$ cat src/rtl/dot_product_engine.sv
// Multi-lane dot-product engine (a.b per lane, optional old-output preload); DOT_PRODUCT_SAT_EN saturates written words.
// Latency vec_len+3 cycles start-to-done (+1 with load_old_output); no backpressure, start only taken in IDLE.
module dot_product_engine #(
  parameter int Addr_Width     = 4,
  parameter int Para_Deg       = 2,
  parameter int Data_Width_In  = 8,
  parameter int Data_Width_Out = 16,
  parameter int Acc_Width      = 2 * Data_Width_Out
) (
  input  logic                                 clk,
  input  logic                                 Comp_reset,
  input  logic                                 start,
  input  logic                                 load_old_output,
  input  logic [Addr_Width:0]                  vec_len,
  input  logic [Addr_Width-1:0]                in_base_addr,
  input  logic [Addr_Width-1:0]                out_addr,
  output logic                                 busy,
  output logic                                 done,
  output logic [2:0]                           state,
  output logic                                 in_rd_en,
  output logic [Addr_Width-1:0]                in_rd_addr,
  input  logic [Para_Deg*Data_Width_In-1:0]    in_rd_data_a,
  input  logic [Para_Deg*Data_Width_In-1:0]    in_rd_data_b,
  output logic                                 out_rd_en,
  output logic [Addr_Width-1:0]                out_rd_addr,
  input  logic [Para_Deg*Data_Width_Out-1:0]   out_rd_data,
  output logic                                 out_wr_en,
  output logic [Addr_Width-1:0]                out_wr_addr,
  output logic [Para_Deg*Data_Width_Out-1:0]   out_wr_data,
  output logic [Para_Deg*Acc_Width-1:0]        result
);

  localparam logic [2:0] IDLE     = 3'd0;
  localparam logic [2:0] LOAD_OLD = 3'd1;
  localparam logic [2:0] ISSUE    = 3'd2;
  localparam logic [2:0] DRAIN    = 3'd3;
  localparam logic [2:0] WRITE    = 3'd4;
  localparam logic [2:0] DONE     = 3'd5;

  localparam logic [Addr_Width:0]   CNT_ONE  = 1;
  localparam logic [Addr_Width:0]   CNT_ZERO = '0;
  localparam logic [Addr_Width-1:0] ADDR_ONE = 1;

  logic [Addr_Width:0]                      cnt_q;
  logic [Addr_Width-1:0]                    rd_addr_q;
  logic [Addr_Width-1:0]                    out_addr_q;
  logic                                     rd_vld_q;
  logic                                     old_vld_q;
  logic [Para_Deg-1:0][Acc_Width-1:0]       acc_q;
  logic [Para_Deg-1:0][2*Data_Width_In-1:0] prod;

  always_ff @(posedge clk or posedge Comp_reset) begin
    if (Comp_reset) begin
      state      <= IDLE;
      cnt_q      <= '0;
      rd_addr_q  <= '0;
      out_addr_q <= '0;
      rd_vld_q   <= 1'b0;
      old_vld_q  <= 1'b0;
    end else begin
      // SRAM data returns one cycle after the strobe; these flags mark that cycle.
      rd_vld_q  <= (state == ISSUE);
      old_vld_q <= (state == LOAD_OLD);
      case (state)
        IDLE: begin
          if (start) begin
            cnt_q      <= vec_len;
            rd_addr_q  <= in_base_addr;
            out_addr_q <= out_addr;
            if (load_old_output)       state <= LOAD_OLD;
            else if (vec_len != CNT_ZERO) state <= ISSUE;
            else                       state <= DRAIN;
          end
        end
        LOAD_OLD: state <= (cnt_q != CNT_ZERO) ? ISSUE : DRAIN;
        ISSUE: begin
          rd_addr_q <= rd_addr_q + ADDR_ONE;
          cnt_q     <= cnt_q - CNT_ONE;
          if (cnt_q == CNT_ONE) state <= DRAIN;
        end
        DRAIN:   state <= WRITE;
        WRITE:   state <= DONE;
        DONE:    state <= IDLE;
        default: state <= IDLE;
      endcase
    end
  end

  always_comb begin
    for (int i = 0; i < Para_Deg; i++) begin
      prod[i] = in_rd_data_a[i*Data_Width_In +: Data_Width_In] *
                in_rd_data_b[i*Data_Width_In +: Data_Width_In];
    end
  end

  always_ff @(posedge clk or posedge Comp_reset) begin
    if (Comp_reset) begin
      acc_q <= '0;
    end else if (state == IDLE && start) begin
      acc_q <= '0;
    end else if (old_vld_q) begin
      for (int i = 0; i < Para_Deg; i++)
        acc_q[i] <= Acc_Width'(out_rd_data[i*Data_Width_Out +: Data_Width_Out]);
    end else if (rd_vld_q) begin
      for (int i = 0; i < Para_Deg; i++)
        acc_q[i] <= acc_q[i] + Acc_Width'(prod[i]);
    end
  end

`ifdef DOT_PRODUCT_SAT_EN
  localparam logic [Acc_Width-1:0] WORD_MAX = Acc_Width'({Data_Width_Out{1'b1}});
`endif

  always_comb begin
    busy        = (state != IDLE);
    done        = (state == DONE);
    in_rd_en    = (state == ISSUE);
    in_rd_addr  = in_rd_en ? rd_addr_q : '0;
    out_rd_en   = (state == LOAD_OLD);
    out_rd_addr = out_rd_en ? out_addr_q : '0;
    out_wr_en   = (state == WRITE);
    out_wr_addr = out_wr_en ? out_addr_q : '0;
    out_wr_data = '0;
    result      = '0;
    for (int i = 0; i < Para_Deg; i++) begin
      result[i*Acc_Width +: Acc_Width] = acc_q[i];
      if (out_wr_en) begin
`ifdef DOT_PRODUCT_SAT_EN
        out_wr_data[i*Data_Width_Out +: Data_Width_Out] =
          (acc_q[i] > WORD_MAX) ? {Data_Width_Out{1'b1}} : acc_q[i][Data_Width_Out-1:0];
`else
        out_wr_data[i*Data_Width_Out +: Data_Width_Out] = acc_q[i][Data_Width_Out-1:0];
`endif
      end
    end
  end

endmodule

$ cat config.mk
export PLATFORM = ihp-sg13g2
export DESIGN_NAME = dot_product_engine
export DESIGN_NICKNAME = d
export VERILOG_FILES = /design/src/rtl/dot_product_engine.sv
export SDC_FILE = /design/constraint.sdc
export NUM_CORES = 1
export LEC_CHECK = 0
export BUFFER_PORTS_ARGS = -buffer_cell sg13g2_buf_1
export CORE_ASPECT_RATIO = 0.75
export CORE_MARGIN = 24
export CORE_UTILIZATION = 50
export DETAILED_ROUTE_END_ITERATION = 12
export MAX_ROUTING_LAYER = Metal4
export PLACE_DENSITY = 0.75
export RECOVER_POWER = 100
export SYNTH_ARGS = -nofsm -noshare
export SYNTH_HDL_FRONTEND = slang
export SYNTH_SLANG_ARGS = --single-unit
$ cat constraint.sdc
create_clock -name clk -period 6.45 [get_ports clk]
set_clock_uncertainty 0.05 [all_clocks]
set_input_delay 0.645 -clock clk [delete_from_list [all_inputs] [get_ports clk]]
set_output_delay 0.645 -clock clk [all_outputs]
set_load 0.005 [all_outputs]
==> metrics.txt, run 1 <==
# TYPE chip_impl_metric gauge
chip_impl_metric{name="relSlewSlack",unit="%"} 78.78
chip_impl_metric{name="routed-wl-metal4",unit="mm"} 2.292
chip_impl_metric{name="synth.area.mux_share",unit="%"} 2.646
chip_impl_info{name="setup.worst_path.start_class",value="input pin"} 1
chip_impl_metric{name="grt_pass1_vias",unit=""} 12400
chip_impl_info{name="grt_setup_unrepaired",value="no"} 1
chip_impl_metric{name="timing.final.crit_share",unit="%"} 63.65
chip_impl_metric{name="fanout_violations",unit=""} 1
chip_impl_info{name="tritoncts",value="built"} 1
chip_impl_metric{name="cts_buffer_depth",unit=""} 2
chip_impl_metric{name="num_rows",unit=""} 47
chip_impl_metric{name="worst_slack",unit="ps"} 2344
chip_impl_metric{name="detailedPlacementHpwl",unit="mm"} 42.74
chip_impl_metric{name="cp.required",unit="ps"} 6570
chip_impl_info{name="layout_commonest_cell",value="sg13g2_buf_1"} 1
chip_impl_metric{name="vdd.ir_drop.worst",unit="mV"} 5.989
chip_impl_metric{name="syn_nets",unit=""} 1922
chip_impl_metric{name="clkSlewWorstSetupHoldPaths",unit="ps"} 30
chip_impl_metric{name="global_route.usage.total",unit="%"} 13.86
chip_impl_metric{name="cts-hold-fix-buffers",unit=""} 0
chip_impl_info{name="combinational_family_with_the_most_area_after_synthesis",value="simple AND/OR/NAND/NOR gates"} 1
chip_impl_metric{name="fmax",unit="GHz"} 0.2436
chip_impl_info{name="cp_cell_sequence",value="buf_1, buf_1, buf_1, buf_1, nand2_1, xnor2_1, xnor2_1, xor2_1, nand3_1, a221oi_1, a21o_1, a21o_1, a21oi_1, or3_1, nand4_1, nand2_1, a221oi_1, buf_1, buf_1, nand4_1, mux2_1"} 1
chip_impl_metric{name="portion_of_the_post_synthesis_area_used_by_sequential_elements",unit="%"} 18.31
chip_impl_metric{name="initialDrtViolationCount",unit=""} 705
chip_impl_metric{name="cap_violations",unit=""} 0
chip_impl_info{name="critPathTopFamily",value="buffers and inverters"} 1
chip_impl_metric{name="yosys.cell_types.count",unit=""} 34
chip_impl_metric{name="dpl.cell_count",unit=""} 1955
chip_impl_metric{name="yosys_warnings",unit=""} 1
chip_impl_metric{name="post-place-ws",unit="ps"} 2159
chip_impl_metric{name="grt_max_degree",unit=""} 17
chip_impl_metric{name="height_of_the_die",unit="um"} 229.4
chip_impl_metric{name="finalNonFillerCells",unit=""} 1986
chip_impl_metric{name="post_route_metal2_wirelength",unit="mm"} 24.84
chip_impl_info{name="min_path_type",value="reg -> reg"} 1
chip_impl_info{name="synth.top_cells.by_area",value="sg13g2_dfrbpq_1 18%, sg13g2_xnor2_1 13%, sg13g2_o21ai_1 7.4%, sg13g2_nand2_1 6.7%, sg13g2_a21oi_1 6.0%"} 1
chip_impl_info{name="synth_flop_cell",value="sg13g2_dfrbpq_1"} 1
chip_impl_metric{name="floorplan.core_area",unit="um^2"} 42980
chip_impl_metric{name="utilization",unit="%"} 52.87
chip_impl_metric{name="vias",unit=""} 12610
chip_impl_metric{name="timing.final.crit_period",unit="ps"} 4106
chip_impl_metric{name="area_growth_syn_to_layout",unit="%"} 3.547
chip_impl_metric{name="final_nets",unit=""} 2055
chip_impl_metric{name="tap_cells",unit=""} 0
chip_impl_metric{name="yosys_register_bits",unit=""} 82
chip_impl_metric{name="finalSetupViolations",unit=""} 0
chip_impl_metric{name="insertion_delay",unit="ps"} 290
chip_impl_metric{name="die_area",unit="um^2"} 66520
chip_impl_info{name="crit_top_cell",value="sg13g2_buf_1"} 1
chip_impl_metric{name="clkSinkCount",unit=""} 82
chip_impl_metric{name="synthCells",unit=""} 1841
chip_impl_metric{name="ff2ff_setup_slack",unit="ps"} 2920
chip_impl_metric{name="postCtsSetupRepairBufs",unit=""} 0
chip_impl_metric{name="cp_num_buf_inv",unit=""} 6
chip_impl_metric{name="worstPathArrival",unit="ps"} 4230
chip_impl_metric{name="antenna_cells",unit=""} 0
chip_impl_metric{name="h-tree-depth",unit=""} 4
chip_impl_metric{name="floorplan.initialDensity",unit="%"} 51.06
chip_impl_metric{name="fin_setup_tns",unit="ps"} 0
chip_impl_metric{name="remaining_drc_errors",unit=""} 0
chip_impl_metric{name="yosys.area_share.simple",unit="%"} 29.46
chip_impl_info{name="run_status",value="finished with violations"} 1
chip_impl_metric{name="grt-ovfl-total",unit=""} 0
chip_impl_metric{name="final-hold-violation-count",unit=""} 0
chip_impl_info{name="worst_path_max_delay_cell",value="sg13g2_a221oi_1"} 1
chip_impl_metric{name="synth.top_cell.area_share",unit="%"} 18.31
chip_impl_info{name="critPathCaptureType",value="flip-flop"} 1
chip_impl_metric{name="tightest_slew",unit="ps"} 531.9
chip_impl_metric{name="power_per_cell_area",unit="nW/um^2"} 187.4
chip_impl_metric{name="detail-route-antenna-nets",unit=""} 0
chip_impl_metric{name="drive_above_1_share",unit="%"} 1.158
chip_impl_metric{name="critPathMaxFanout",unit=""} 8
chip_impl_metric{name="register_area",unit="um^2"} 4017
chip_impl_metric{name="post_synthesis_compound_gate_area_fraction",unit="%"} 20.32
chip_impl_metric{name="design.portCount",unit=""} 197
chip_impl_metric{name="globalplace.congestion",unit=""} 0.7451
chip_impl_metric{name="drt-wirelength-per-cell",unit="um"} 26.09
chip_impl_metric{name="synthesis.area",unit="um^2"} 21950
chip_impl_metric{name="fillCellCount",unit=""} 2608
chip_impl_metric{name="cts_made_buffers",unit=""} 17
chip_impl_metric{name="synth-xor-area-share",unit="%"} 16.87
chip_impl_metric{name="multi_input_area",unit="um^2"} 15200
chip_impl_info{name="clockRootBuffer",value="sg13g2_buf_8"} 1
chip_impl_info{name="critPathKind",value="in -> reg"} 1
chip_impl_metric{name="grt_first_pass_wirelength",unit="mm"} 80.18
chip_impl_metric{name="totalWireLength",unit="mm"} 51.82
chip_impl_metric{name="total_leakage_power",unit="nW"} 1358
chip_impl_metric{name="total_length_of_routed_metal3_wires",unit="mm"} 24.69
chip_impl_metric{name="detailedRoute.firstPassIterationCount",unit=""} 4
chip_impl_info{name="yosys.area.top_type",value="sg13g2_dfrbpq_1"} 1
chip_impl_metric{name="place.port_buffers",unit=""} 196
chip_impl_metric{name="cpPeakStageDelay",unit="ps"} 310
chip_impl_metric{name="timing_max_transition_violations_final",unit=""} 0
chip_impl_metric{name="viasPerCell",unit=""} 6.349
chip_impl_info{name="layout_common_cells",value="324 x sg13g2_buf_1, 206 x sg13g2_nand2_1, 194 x sg13g2_xnor2_1"} 1
chip_impl_info{name="failed_checks",value="max-fanout violations"} 1
chip_impl_metric{name="syn-mean-instance-area",unit="um^2"} 11.92
chip_impl_metric{name="die_w",unit="um"} 289.9
chip_impl_metric{name="postCtsResizedCells",unit=""} 0
chip_impl_metric{name="grt_antenna_before_repair",unit=""} 0
## through the flow
step	instance area, um^2	hold slack, ps	power (W)
global placement	21910	249.0	0.003579
finish	22730	277.9	0.004260
floorplan	21950	247.7	0.003168
detailed placement	21910	268.4	0.003659
CTS	22740	277.2	0.004250
global route	22730	294.4	0.004580
## worst min-delay path: cells and delay by family (launching register included)
kind / cells / cell delay (ps)
flops: 1 / 190
compound gates: 2 / 100
## logic make-up (layout without fill, tap and decap cells)
| family | after synthesis | in the layout |
|---|---|---|
| buf+inv | 271 | 416 |
| mux | 32 | 32 |
| xor+xnor | 255 | 255 |
| compound gates | 447 | 447 |
| flops | 82 | 82 |
| simple gates | 754 | 754 |
## where the power goes
group          total (W)  switching, W  internal (W)
clock network   0.000566      0.000187      0.000377
registers        0.00108      0.000150      0.000930
logic            0.00261       0.00153       0.00109
total            0.00426       0.00186       0.00239
## sequential cells by signal, summed over array words and instances, names as in the netlist
signal,flops
result,64
rd_addr_q,4
out_addr_q,4
state,3
cnt_q,5
rd_vld_q,1
old_vld_q,1
## routing by layer
metal	up-vias	GRT usage (%)	part of all wire, %
Metal5	-	-	0
Metal4	0	0.3424	4.4
Metal3	386	17.00	48
Metal2	5766	23.28	48
Metal1	6458	-	-
## final timing paths
kind | start | end | cells after the start
max reg2reg | result[40] | result[52] | 17
max | in_rd_data_b[9] | result[52] | 21
max in group asynchronous | Comp_reset | result[5] | 7
min reg2reg | result[25] | result[25] | 2
min in group asynchronous | Comp_reset | out_addr_q[0] | 2
min | result[25] | result[25] | 2
## cell type report
class,count,share of cell area (%)
multi-input cells,1488,66.87
clock buffers,17,3.297
inverters,61,1.469
flip-flops and latches,82,17.68
clock inverters,14,0.3353
repair buffers,324,10.35
## cell usage after synthesis (12+ instances only)
cell type / number
sg13g2_a21o_1: 43
sg13g2_a21oi_1: 144
sg13g2_a221oi_1: 28
sg13g2_a22oi_1: 51
sg13g2_and2_1: 117
sg13g2_and3_1: 12
sg13g2_buf_1: 127
sg13g2_buf_2: 28
sg13g2_buf_4: 31
sg13g2_buf_8: 15
sg13g2_dfrbpq_1: 82
sg13g2_inv_1: 60
sg13g2_mux2_1: 32
sg13g2_nand2_1: 204
sg13g2_nand2b_1: 31
sg13g2_nand3_1: 55
sg13g2_nand3b_1: 14
sg13g2_nand4_1: 35
sg13g2_nor2_1: 167
sg13g2_nor2b_1: 20
sg13g2_nor3_1: 33
sg13g2_o21ai_1: 180
sg13g2_or2_1: 27
sg13g2_or3_1: 17
sg13g2_xnor2_1: 194
sg13g2_xor2_1: 61
(Power assumes the default switching activity.)
==> inputs of run 2 (changes only) <==
- ABC_AREA: not set -> 1
- PLACE_DENSITY: 0.75 -> 0.79
- clock period: 6.45 -> 3.3 ns (I/O delays scaled with it)
==> run 2 against run 1 <==
  * The run still ends with max-fanout violations unresolved
  * Sequential power rose by 85%
  * Combinational power is 100% higher
  * Hold slack got worse by 140 ps
  * Register-to-register slack got worse by 2600 ps
  * Clock power up 94%
  * Highest routed layer unchanged
  * Area after synthesis shrank 17%
  * Synthesized cell count down 13%
  * Via count decreased by 14%
  * Core utilization increased by 5.2 points
  * Sequential share of layout area up 1.6 points
==> metrics.txt, run 2 <==
# TYPE chip_impl_metric gauge
chip_impl_info{name="run_status",value="finished with violations"} 1
chip_impl_info{name="failed_checks",value="max-fanout violations"} 1
chip_impl_metric{name="area_growth_syn_to_layout",unit="%"} 13.85
chip_impl_metric{name="tightest_slew",unit="ps"} 364.6
chip_impl_metric{name="timing_max_transition_violations_final",unit=""} 0
chip_impl_metric{name="fmax",unit="GHz"} 0.3188
chip_impl_metric{name="viasPerCell",unit=""} 5.613
chip_impl_metric{name="height_of_the_die",unit="um"} 213.5
chip_impl_metric{name="internal_power",unit="W"} 0.004710
chip_impl_metric{name="synthCells",unit=""} 1610
chip_impl_metric{name="finalSetupViolations",unit=""} 0
chip_impl_metric{name="clkSlewWorstSetupHoldPaths",unit="ps"} 30
chip_impl_metric{name="switching_share",unit="%"} 43.80
chip_impl_metric{name="grt-ovfl-total",unit=""} 0
chip_impl_info{name="critPathKind",value="in -> reg"} 1
chip_impl_metric{name="syn-mean-instance-area",unit="um^2"} 11.34
chip_impl_metric{name="power.sequential.fraction",unit="%"} 23.9
chip_impl_metric{name="largest_register_ff_count",unit=""} 64
chip_impl_metric{name="cpPeakStageDelay",unit="ps"} 200
chip_impl_metric{name="floorplan.core_area",unit="um^2"} 35810
chip_impl_metric{name="drt-wirelength-per-cell",unit="um"} 23.29
chip_impl_metric{name="yosys.area_share.simple",unit="%"} 36.02
chip_impl_info{name="synth_flop_cell",value="sg13g2_dfrbpq_1"} 1
chip_impl_metric{name="cts_buffer_depth",unit=""} 2
chip_impl_info{name="most_frequently_used_cell_type_in_the_post_synthesis_netlist",value="sg13g2_nand2_1"} 1
chip_impl_metric{name="timing.hold.worst_path_depth",unit=""} 3
chip_impl_metric{name="remaining_drc_errors",unit=""} 0
chip_impl_info{name="critPathCaptureType",value="flip-flop"} 1
chip_impl_metric{name="totalWireLength",unit="mm"} 44.81
chip_impl_metric{name="global_route.usage.total",unit="%"} 13.75
chip_impl_info{name="timing.rr.start",value="result[4]"} 1
chip_impl_metric{name="vias",unit=""} 10800
chip_impl_metric{name="final_nets",unit=""} 1993
chip_impl_metric{name="relSlewSlack",unit="%"} 85.46
chip_impl_metric{name="p_clk_share",unit="%"} 13.1
chip_impl_metric{name="place.port_buffers",unit=""} 196
chip_impl_metric{name="vdd.ir_drop.worst",unit="mV"} 19.36
chip_impl_metric{name="cp.required",unit="ps"} 3420
chip_impl_metric{name="syn_nets",unit=""} 1691
chip_impl_info{name="tritoncts",value="built"} 1
chip_impl_info{name="min_path_type",value="in -> reg"} 1
chip_impl_metric{name="power.combinational.fraction",unit="%"} 63.0
chip_impl_info{name="combinational_family_with_the_most_area_after_synthesis",value="simple AND/OR/NAND/NOR gates"} 1
chip_impl_metric{name="yosys.cell_types.count",unit=""} 35
chip_impl_metric{name="netSwitchingPower",unit="W"} 0.003671
chip_impl_info{name="layout_commonest_cell",value="sg13g2_buf_1"} 1
chip_impl_metric{name="worstPathArrival",unit="ps"} 3260
chip_impl_metric{name="timing.final.crit_share",unit="%"} 95.05
chip_impl_metric{name="detailedPlacementHpwl",unit="mm"} 37.75
chip_impl_metric{name="floorplan.initialDensity",unit="%"} 50.99
chip_impl_metric{name="synth-xor-area-share",unit="%"} 16.69
chip_impl_metric{name="final-hold-violation-count",unit=""} 0
chip_impl_metric{name="synth.area.mux_share",unit="%"} 0
chip_impl_metric{name="cap_violations",unit=""} 0
chip_impl_metric{name="die_w",unit="um"} 268.7
chip_impl_metric{name="clkSinkCount",unit=""} 82
chip_impl_metric{name="tap_cells",unit=""} 0
chip_impl_metric{name="critPathMaxFanout",unit=""} 8
chip_impl_metric{name="drive_above_1_share",unit="%"} 8.420
chip_impl_metric{name="portion_of_the_post_synthesis_area_used_by_sequential_elements",unit="%"} 22.00
chip_impl_info{name="clockRootBuffer",value="sg13g2_buf_8"} 1
chip_impl_info{name="endpoint_of_the_lowest_slack_register_to_register_path",value="result[30]"} 1
chip_impl_metric{name="globalplace.congestion",unit=""} 0.7304
chip_impl_info{name="synth.top_cells.by_area",value="sg13g2_dfrbpq_1 22%, sg13g2_xnor2_1 12%, sg13g2_nand2_1 11%, sg13g2_nor2_1 7.8%, sg13g2_inv_1 5.8%"} 1
chip_impl_metric{name="timing.final.crit_period",unit="ps"} 3137
chip_impl_info{name="setup.worst_path.start_class",value="input pin"} 1
chip_impl_metric{name="synthesis.area",unit="um^2"} 18260
chip_impl_metric{name="yosys_warnings",unit=""} 1
chip_impl_metric{name="timing.reg2reg.worst_path_depth",unit=""} 24
chip_impl_metric{name="worst_slack",unit="ps"} 163.3
chip_impl_metric{name="detail-route-antenna-nets",unit=""} 0
chip_impl_info{name="timing.hold.worst_endpoint",value="out_addr_q[2]"} 1
chip_impl_metric{name="cts_made_buffers",unit=""} 17
chip_impl_metric{name="die_area",unit="um^2"} 57360
chip_impl_metric{name="post_synthesis_compound_gate_area_fraction",unit="%"} 13.34
chip_impl_metric{name="grt_first_pass_wirelength",unit="mm"} 68.21
chip_impl_metric{name="num_rows",unit=""} 43
chip_impl_metric{name="yosys_register_bits",unit=""} 82
chip_impl_info{name="layout_common_cells",value="321 x sg13g2_buf_1, 269 x sg13g2_nand2_1, 208 x sg13g2_inv_1"} 1
chip_impl_metric{name="grt_pass1_vias",unit=""} 10600
chip_impl_metric{name="insertion_delay",unit="ps"} 300
chip_impl_info{name="yosys.area.top_type",value="sg13g2_dfrbpq_1"} 1
chip_impl_info{name="worst_path_max_delay_cell",value="sg13g2_xor2_1"} 1
chip_impl_metric{name="fanout_violations",unit=""} 1
chip_impl_metric{name="grt_max_degree",unit=""} 17
chip_impl_metric{name="detailedRoute.firstPassIterationCount",unit=""} 5
chip_impl_metric{name="total_leakage_power",unit="nW"} 1027
chip_impl_metric{name="finalHoldWorstSlack",unit="ps"} 140.2
chip_impl_metric{name="h-tree-depth",unit=""} 4
chip_impl_metric{name="post-place-ws",unit="ps"} -170.7
chip_impl_metric{name="grt_antenna_before_repair",unit=""} 0
chip_impl_metric{name="synth.top_cell.area_share",unit="%"} 22.00
chip_impl_metric{name="antenna_cells",unit=""} 0
chip_impl_info{name="commonest_cells_post_synth",value="277 x sg13g2_nand2_1, 196 x sg13g2_nor2_1, 195 x sg13g2_inv_1"} 1
chip_impl_metric{name="design.portCount",unit=""} 197
chip_impl_metric{name="initialDrtViolationCount",unit=""} 598
chip_impl_info{name="worstHoldStart",value="out_addr[2]"} 1
chip_impl_metric{name="ff2ff_setup_slack",unit="ps"} 320
chip_impl_metric{name="power_per_cell_area",unit="nW/um^2"} 403.2
-- run 2: cell count changes after synthesis, moves of 28 or more --
cell	previous run	this run
sg13g2_xnor2_1	194	147
sg13g2_and2_1	117	17
sg13g2_mux2_1	32	0
sg13g2_inv_1	60	195
sg13g2_a22oi_1	51	14
sg13g2_nand3_1	55	83
sg13g2_nand2_1	204	277
sg13g2_a21oi_1	144	99
sg13g2_a21o_1	43	13
sg13g2_buf_1	127	33
sg13g2_nand4_1	35	6
sg13g2_nand2_2	6	65
sg13g2_o21ai_1	180	117
sg13g2_nor2_1	167	196
-- run 2: repair_timing --
action / CTS / global route
setup buffers: 0 / 50
endpoints found under the setup margin: 0 / 25
hold buffers: 0 / 0
resized for setup: 0 / 39
-- run 2: how the worst max path moves through the flow --
stage	start	endpoint	slack, ps
after CTS	in_rd_data_b[9]	result[63]	140
after floorplan	in_rd_data_b[15]	result[63]	280
after global routing	in_rd_data_a[1]	result[26]	-70
after detailed placement	in_rd_data_b[9]	result[63]	-170
after global placement	in_rd_data_b[9]	result[63]	10
final	in_rd_data_a[10]	result[63]	160
-- run 2: power groups by stage --
stage | Combinational (W) | Clock, W | Sequential (W)
2_1_floorplan | 0.00389 | 0 | 0.00195
3_3_place_gp | 0.00489 | 0 | 0.00201
3_5_place_dp | 0.00505 | 0 | 0.00202
4_1_cts | 0.00509 | 0.00112 | 0.00200
5_1_grt | 0.00587 | 0.00115 | 0.00204
6_report | 0.00528 | 0.00110 | 0.00200
-- run 2: logic make-up (layout without fill, tap and decap cells) --
| logic type | Yosys count | after routing |
|---|---|---|
| xor+xnor | 210 | 210 |
| flops | 82 | 82 |
| compound gates | 254 | 254 |
| buf+inv | 272 | 586 |
| simple gates | 792 | 792 |
-- run 2: critical path: cells and delay by family --
kind	cells	cell delay, ps
buffers and inverters	2	200
XOR/XNOR	3	490
AO/OA/AOI/OAI	4	430
AND/OR/NAND/NOR	20	1820
-- run 2: cell type report --
type / instances / area, um^2
sequential: 82 / 4017
clock buffer: 17 / 749.3
timing repair buffer: 354 / 2723
fill: 2145 / 15020
inverter: 201 / 1114
clock inverter: 14 / 76.20
multi-input combinational: 1256 / 12110
-- run 2: through the flow --
| step | utilization, % | setup TNS (ps) | cell area [um^2] | power, W | instances |
|---|---|---|---|---|---|
| 6_report | 58.05 | 0 | 20790 | 0.008383 | 1924 |
| 5_1_grt | 58.05 | -427.6 | 20790 | 0.009064 | 1924 |
| 4_1_cts | 56.70 | 0 | 20310 | 0.008213 | 1874 |
| 3_5_place_dp | 54.40 | -2170 | 19480 | 0.007070 | 1843 |
| 3_3_place_gp | 54.40 | 0 | 19480 | 0.006902 | 1843 |
| 2_1_floorplan | - | 0 | 18260 | 0.005847 | 1610 |
-- run 2: routing by layer --
metal   share of wire [%]  up-vias  wire, um  track usage, %
Metal1                  -     5704         -               -
Metal2                 50     4751     22430           23.25
Metal3                 46      344     20600           16.99
Metal4                4.0        0      1786         0.06087
Metal5                  0        -         0               -
==> inputs of run 3 (changes only) <==
- CORE_MARGIN: 24 -> not set
- SKIP_CTS_REPAIR_TIMING: not set -> 1
==> run 3 against run 2 <==
  * Highest routed layer unchanged
  * Global-route usage rose by 0.72 points
  * Non-clock buffer count fell by 37
  * Power fell by 1.6%
  * Final cell count fell by 1.9%
  * Sequential cell count did not move
  * Routed wire length fell by 7.0%
  * Final area fell by 1.1%
  * The run still ends with max-fanout violations unresolved
  * Clock power barely moved
  * Sequential share of layout area rose by 0.21 points
==> metrics.txt, run 3 (same netlist as run 2, synthesis figures left out) <==
# TYPE chip_impl_metric gauge
chip_impl_metric{name="grt-ovfl-total",unit=""} 0
chip_impl_metric{name="worst_slack",unit="ps"} 153.2
chip_impl_metric{name="remaining_drc_errors",unit=""} 0
chip_impl_metric{name="floorplan.core_area",unit="um^2"} 35810
chip_impl_info{name="critPathKind",value="in -> reg"} 1
chip_impl_metric{name="tightest_slew",unit="ps"} 339.0
chip_impl_metric{name="netSwitchingPower",unit="W"} 0.003581
chip_impl_metric{name="timing.hold.worst_path_depth",unit=""} 3
chip_impl_info{name="clockRootBuffer",value="sg13g2_buf_8"} 1
chip_impl_metric{name="timing.reg2reg.worst_path_depth",unit=""} 26
chip_impl_metric{name="ff2ff_setup_slack",unit="ps"} 280
chip_impl_info{name="run_status",value="finished with violations"} 1
chip_impl_metric{name="design.portCount",unit=""} 197
chip_impl_metric{name="p_clk_share",unit="%"} 13.4
chip_impl_info{name="critPathCaptureType",value="flip-flop"} 1
chip_impl_metric{name="use_metal2",unit="%"} 23.92
chip_impl_metric{name="post-route-cell-area",unit="um^2"} 20560
chip_impl_info{name="crit_top_cell",value="sg13g2_nand3_1"} 1
chip_impl_metric{name="totalWireLength",unit="mm"} 41.68
chip_impl_metric{name="viasPerCell",unit=""} 5.555
chip_impl_metric{name="grt_antenna_before_repair",unit=""} 0
chip_impl_metric{name="grt_first_pass_wirelength",unit="mm"} 64.35
chip_impl_metric{name="area_growth_syn_to_layout",unit="%"} 12.60
chip_impl_metric{name="placed_area",unit="um^2"} 19300
chip_impl_metric{name="power.sequential.fraction",unit="%"} 24.3
chip_impl_metric{name="clkSlewWorstSetupHoldPaths",unit="ps"} 30
chip_impl_metric{name="gr-usage-metal4",unit="%"} 0.05182
chip_impl_info{name="gr-max-usage-layer",value="Metal2"} 1
chip_impl_metric{name="relSlewSlack",unit="%"} 86.48
chip_impl_metric{name="cts_buffer_depth",unit=""} 2
chip_impl_metric{name="grt_pass1_vias",unit=""} 10590
chip_impl_metric{name="routed-wl-metal4",unit="mm"} 1.071
chip_impl_metric{name="fillCellCount",unit=""} 2123
chip_impl_metric{name="globalplace.congestion",unit=""} 0.7018
chip_impl_metric{name="timing_max_transition_violations_final",unit=""} 0
chip_impl_metric{name="cp.required",unit="ps"} 3420
chip_impl_info{name="min_path_type",value="in -> reg"} 1
chip_impl_metric{name="power_per_cell_area",unit="nW/um^2"} 401.3
chip_impl_metric{name="fanout_violations",unit=""} 1
chip_impl_metric{name="place.port_buffers",unit=""} 196
chip_impl_metric{name="insertion_delay",unit="ps"} 300
chip_impl_info{name="failed_checks",value="max-fanout violations"} 1
chip_impl_metric{name="antenna_cells",unit=""} 0
chip_impl_metric{name="final_nets",unit=""} 1956
chip_impl_metric{name="power.combinational.fraction",unit="%"} 62.3
chip_impl_metric{name="drive_above_1_share",unit="%"} 8.744
chip_impl_metric{name="switching_share",unit="%"} 43.39
chip_impl_metric{name="height_of_the_die",unit="um"} 200.5
chip_impl_metric{name="timing.final.crit_share",unit="%"} 95.36
chip_impl_metric{name="detailedPlacementHpwl",unit="mm"} 34.58
chip_impl_metric{name="fmax",unit="GHz"} 0.3178
chip_impl_metric{name="detail-route-antenna-nets",unit=""} 0
chip_impl_metric{name="finalSetupViolations",unit=""} 0
chip_impl_metric{name="post-place-ws",unit="ps"} -133.6
chip_impl_metric{name="finalHoldWorstSlack",unit="ps"} 147.3
chip_impl_metric{name="detailedRoute.firstPassIterationCount",unit=""} 4
chip_impl_metric{name="final-hold-violation-count",unit=""} 0
chip_impl_metric{name="die_w",unit="um"} 255.7
chip_impl_metric{name="clkSinkCount",unit=""} 82
chip_impl_metric{name="total_leakage_power",unit="nW"} 1046
chip_impl_metric{name="largest_register_ff_count",unit=""} 64
chip_impl_metric{name="post_route_metal2_wirelength",unit="mm"} 21.03
chip_impl_metric{name="timing.final.crit_period",unit="ps"} 3147
chip_impl_metric{name="fin_setup_tns",unit="ps"} 0
chip_impl_metric{name="vias",unit=""} 10480
chip_impl_info{name="grt_setup_unrepaired",value="yes"} 1
chip_impl_metric{name="worstPathArrival",unit="ps"} 3270
chip_impl_metric{name="num_rows",unit=""} 43
chip_impl_metric{name="initialDrtViolationCount",unit=""} 495
chip_impl_info{name="tritoncts",value="built"} 1
chip_impl_metric{name="total_length_of_routed_metal3_wires",unit="mm"} 19.58
chip_impl_metric{name="utilization",unit="%"} 57.42
chip_impl_info{name="setup.worst_path.start_class",value="input pin"} 1
chip_impl_metric{name="vdd.ir_drop.worst",unit="mV"} 21.70
chip_impl_info{name="layout_common_cells",value="287 x sg13g2_buf_1, 265 x sg13g2_nand2_1, 208 x sg13g2_inv_1"} 1
chip_impl_metric{name="h-tree-depth",unit=""} 4
chip_impl_metric{name="tap_cells",unit=""} 0
chip_impl_metric{name="global_route.usage.total",unit="%"} 14.47
chip_impl_metric{name="floorplan.initialDensity",unit="%"} 50.99
chip_impl_metric{name="cpPeakStageDelay",unit="ps"} 190
chip_impl_metric{name="drt-wirelength-per-cell",unit="um"} 22.09
chip_impl_metric{name="cts_made_buffers",unit=""} 17
chip_impl_info{name="layout_commonest_cell",value="sg13g2_buf_1"} 1
chip_impl_metric{name="die_area",unit="um^2"} 51260
chip_impl_metric{name="critPathMaxFanout",unit=""} 7
chip_impl_metric{name="grtUsagemetal3",unit="%"} 18.30
chip_impl_metric{name="cap_violations",unit=""} 0
chip_impl_metric{name="internal_power",unit="W"} 0.004670
chip_impl_metric{name="grt_max_degree",unit=""} 17
chip_impl_info{name="worst_path_max_delay_cell",value="sg13g2_nand3_1"} 1
-- run 3: cell types whose count changed in the layout (fill, tap and decap cells not counted) --
cell	delta
sg13g2_buf_1	-34
sg13g2_buf_2	-8
sg13g2_buf_4	+6
sg13g2_nand2_1	-4
sg13g2_nand2_2	+4
sg13g2_a21oi_1	-3
sg13g2_a21oi_2	+3
sg13g2_buf_8	-1
sg13g2_nor2b_1	+1
sg13g2_nor2b_2	-1
-- run 3: worst max-delay path: cells and delay by family --
| family | cells | cell delay, ps |
|---|---|---|
| compound gates | 4 | 410 |
| simple gates | 24 | 2230 |
| buf+inv | 3 | 300 |
-- run 3: path summary, 6_finish.rpt --
check                                 from            end
hold reg to reg                   cnt_q[3]       cnt_q[3]
setup reg to reg                result[38]     result[63]
hold / removal                 out_addr[3]  out_addr_q[3]
max in group asynchronous       Comp_reset     result[40]
min in group asynchronous       Comp_reset     result[24]
setup / recovery           in_rd_data_a[8]     result[63]
-- run 3: cell type report --
cell class,instances,area [um^2],share of cell area (%)
repair buffers,317,2468,12.00
multi-input cells,1256,12140,59.03
clock inverters,14,76.20,0.3706
clock buffers,17,749.3,3.645
flip-flops and latches,82,4017,19.54
inverters,201,1114,5.418
-- run 3: power groups by stage --
| stage | logic (W) | clock network, W | registers [W] |
|---|---|---|---|
| floorplan | 0.00389 | 0 | 0.00195 |
| global placement | 0.00483 | 0 | 0.00201 |
| detailed placement | 0.00496 | 0 | 0.00202 |
| CTS | 0.00500 | 0.00112 | 0.00201 |
| global route | 0.00574 | 0.00116 | 0.00203 |
| finish | 0.00514 | 0.00111 | 0.00200 |
-- run 3: layer usage --
layer   up-vias  part of all wire (%)
Metal1     5623                     -
Metal2     4654                    50
Metal3      206                    47
Metal4        0                   2.6
Metal5        -                     0
-- run 3: stage by stage --
stage | std cells | total power (W)
CTS | 1853 | 0.008126
global route | 1887 | 0.008938
floorplan | 1610 | 0.005847
global placement | 1822 | 0.006835
finish | 1887 | 0.008252
detailed placement | 1822 | 0.006984
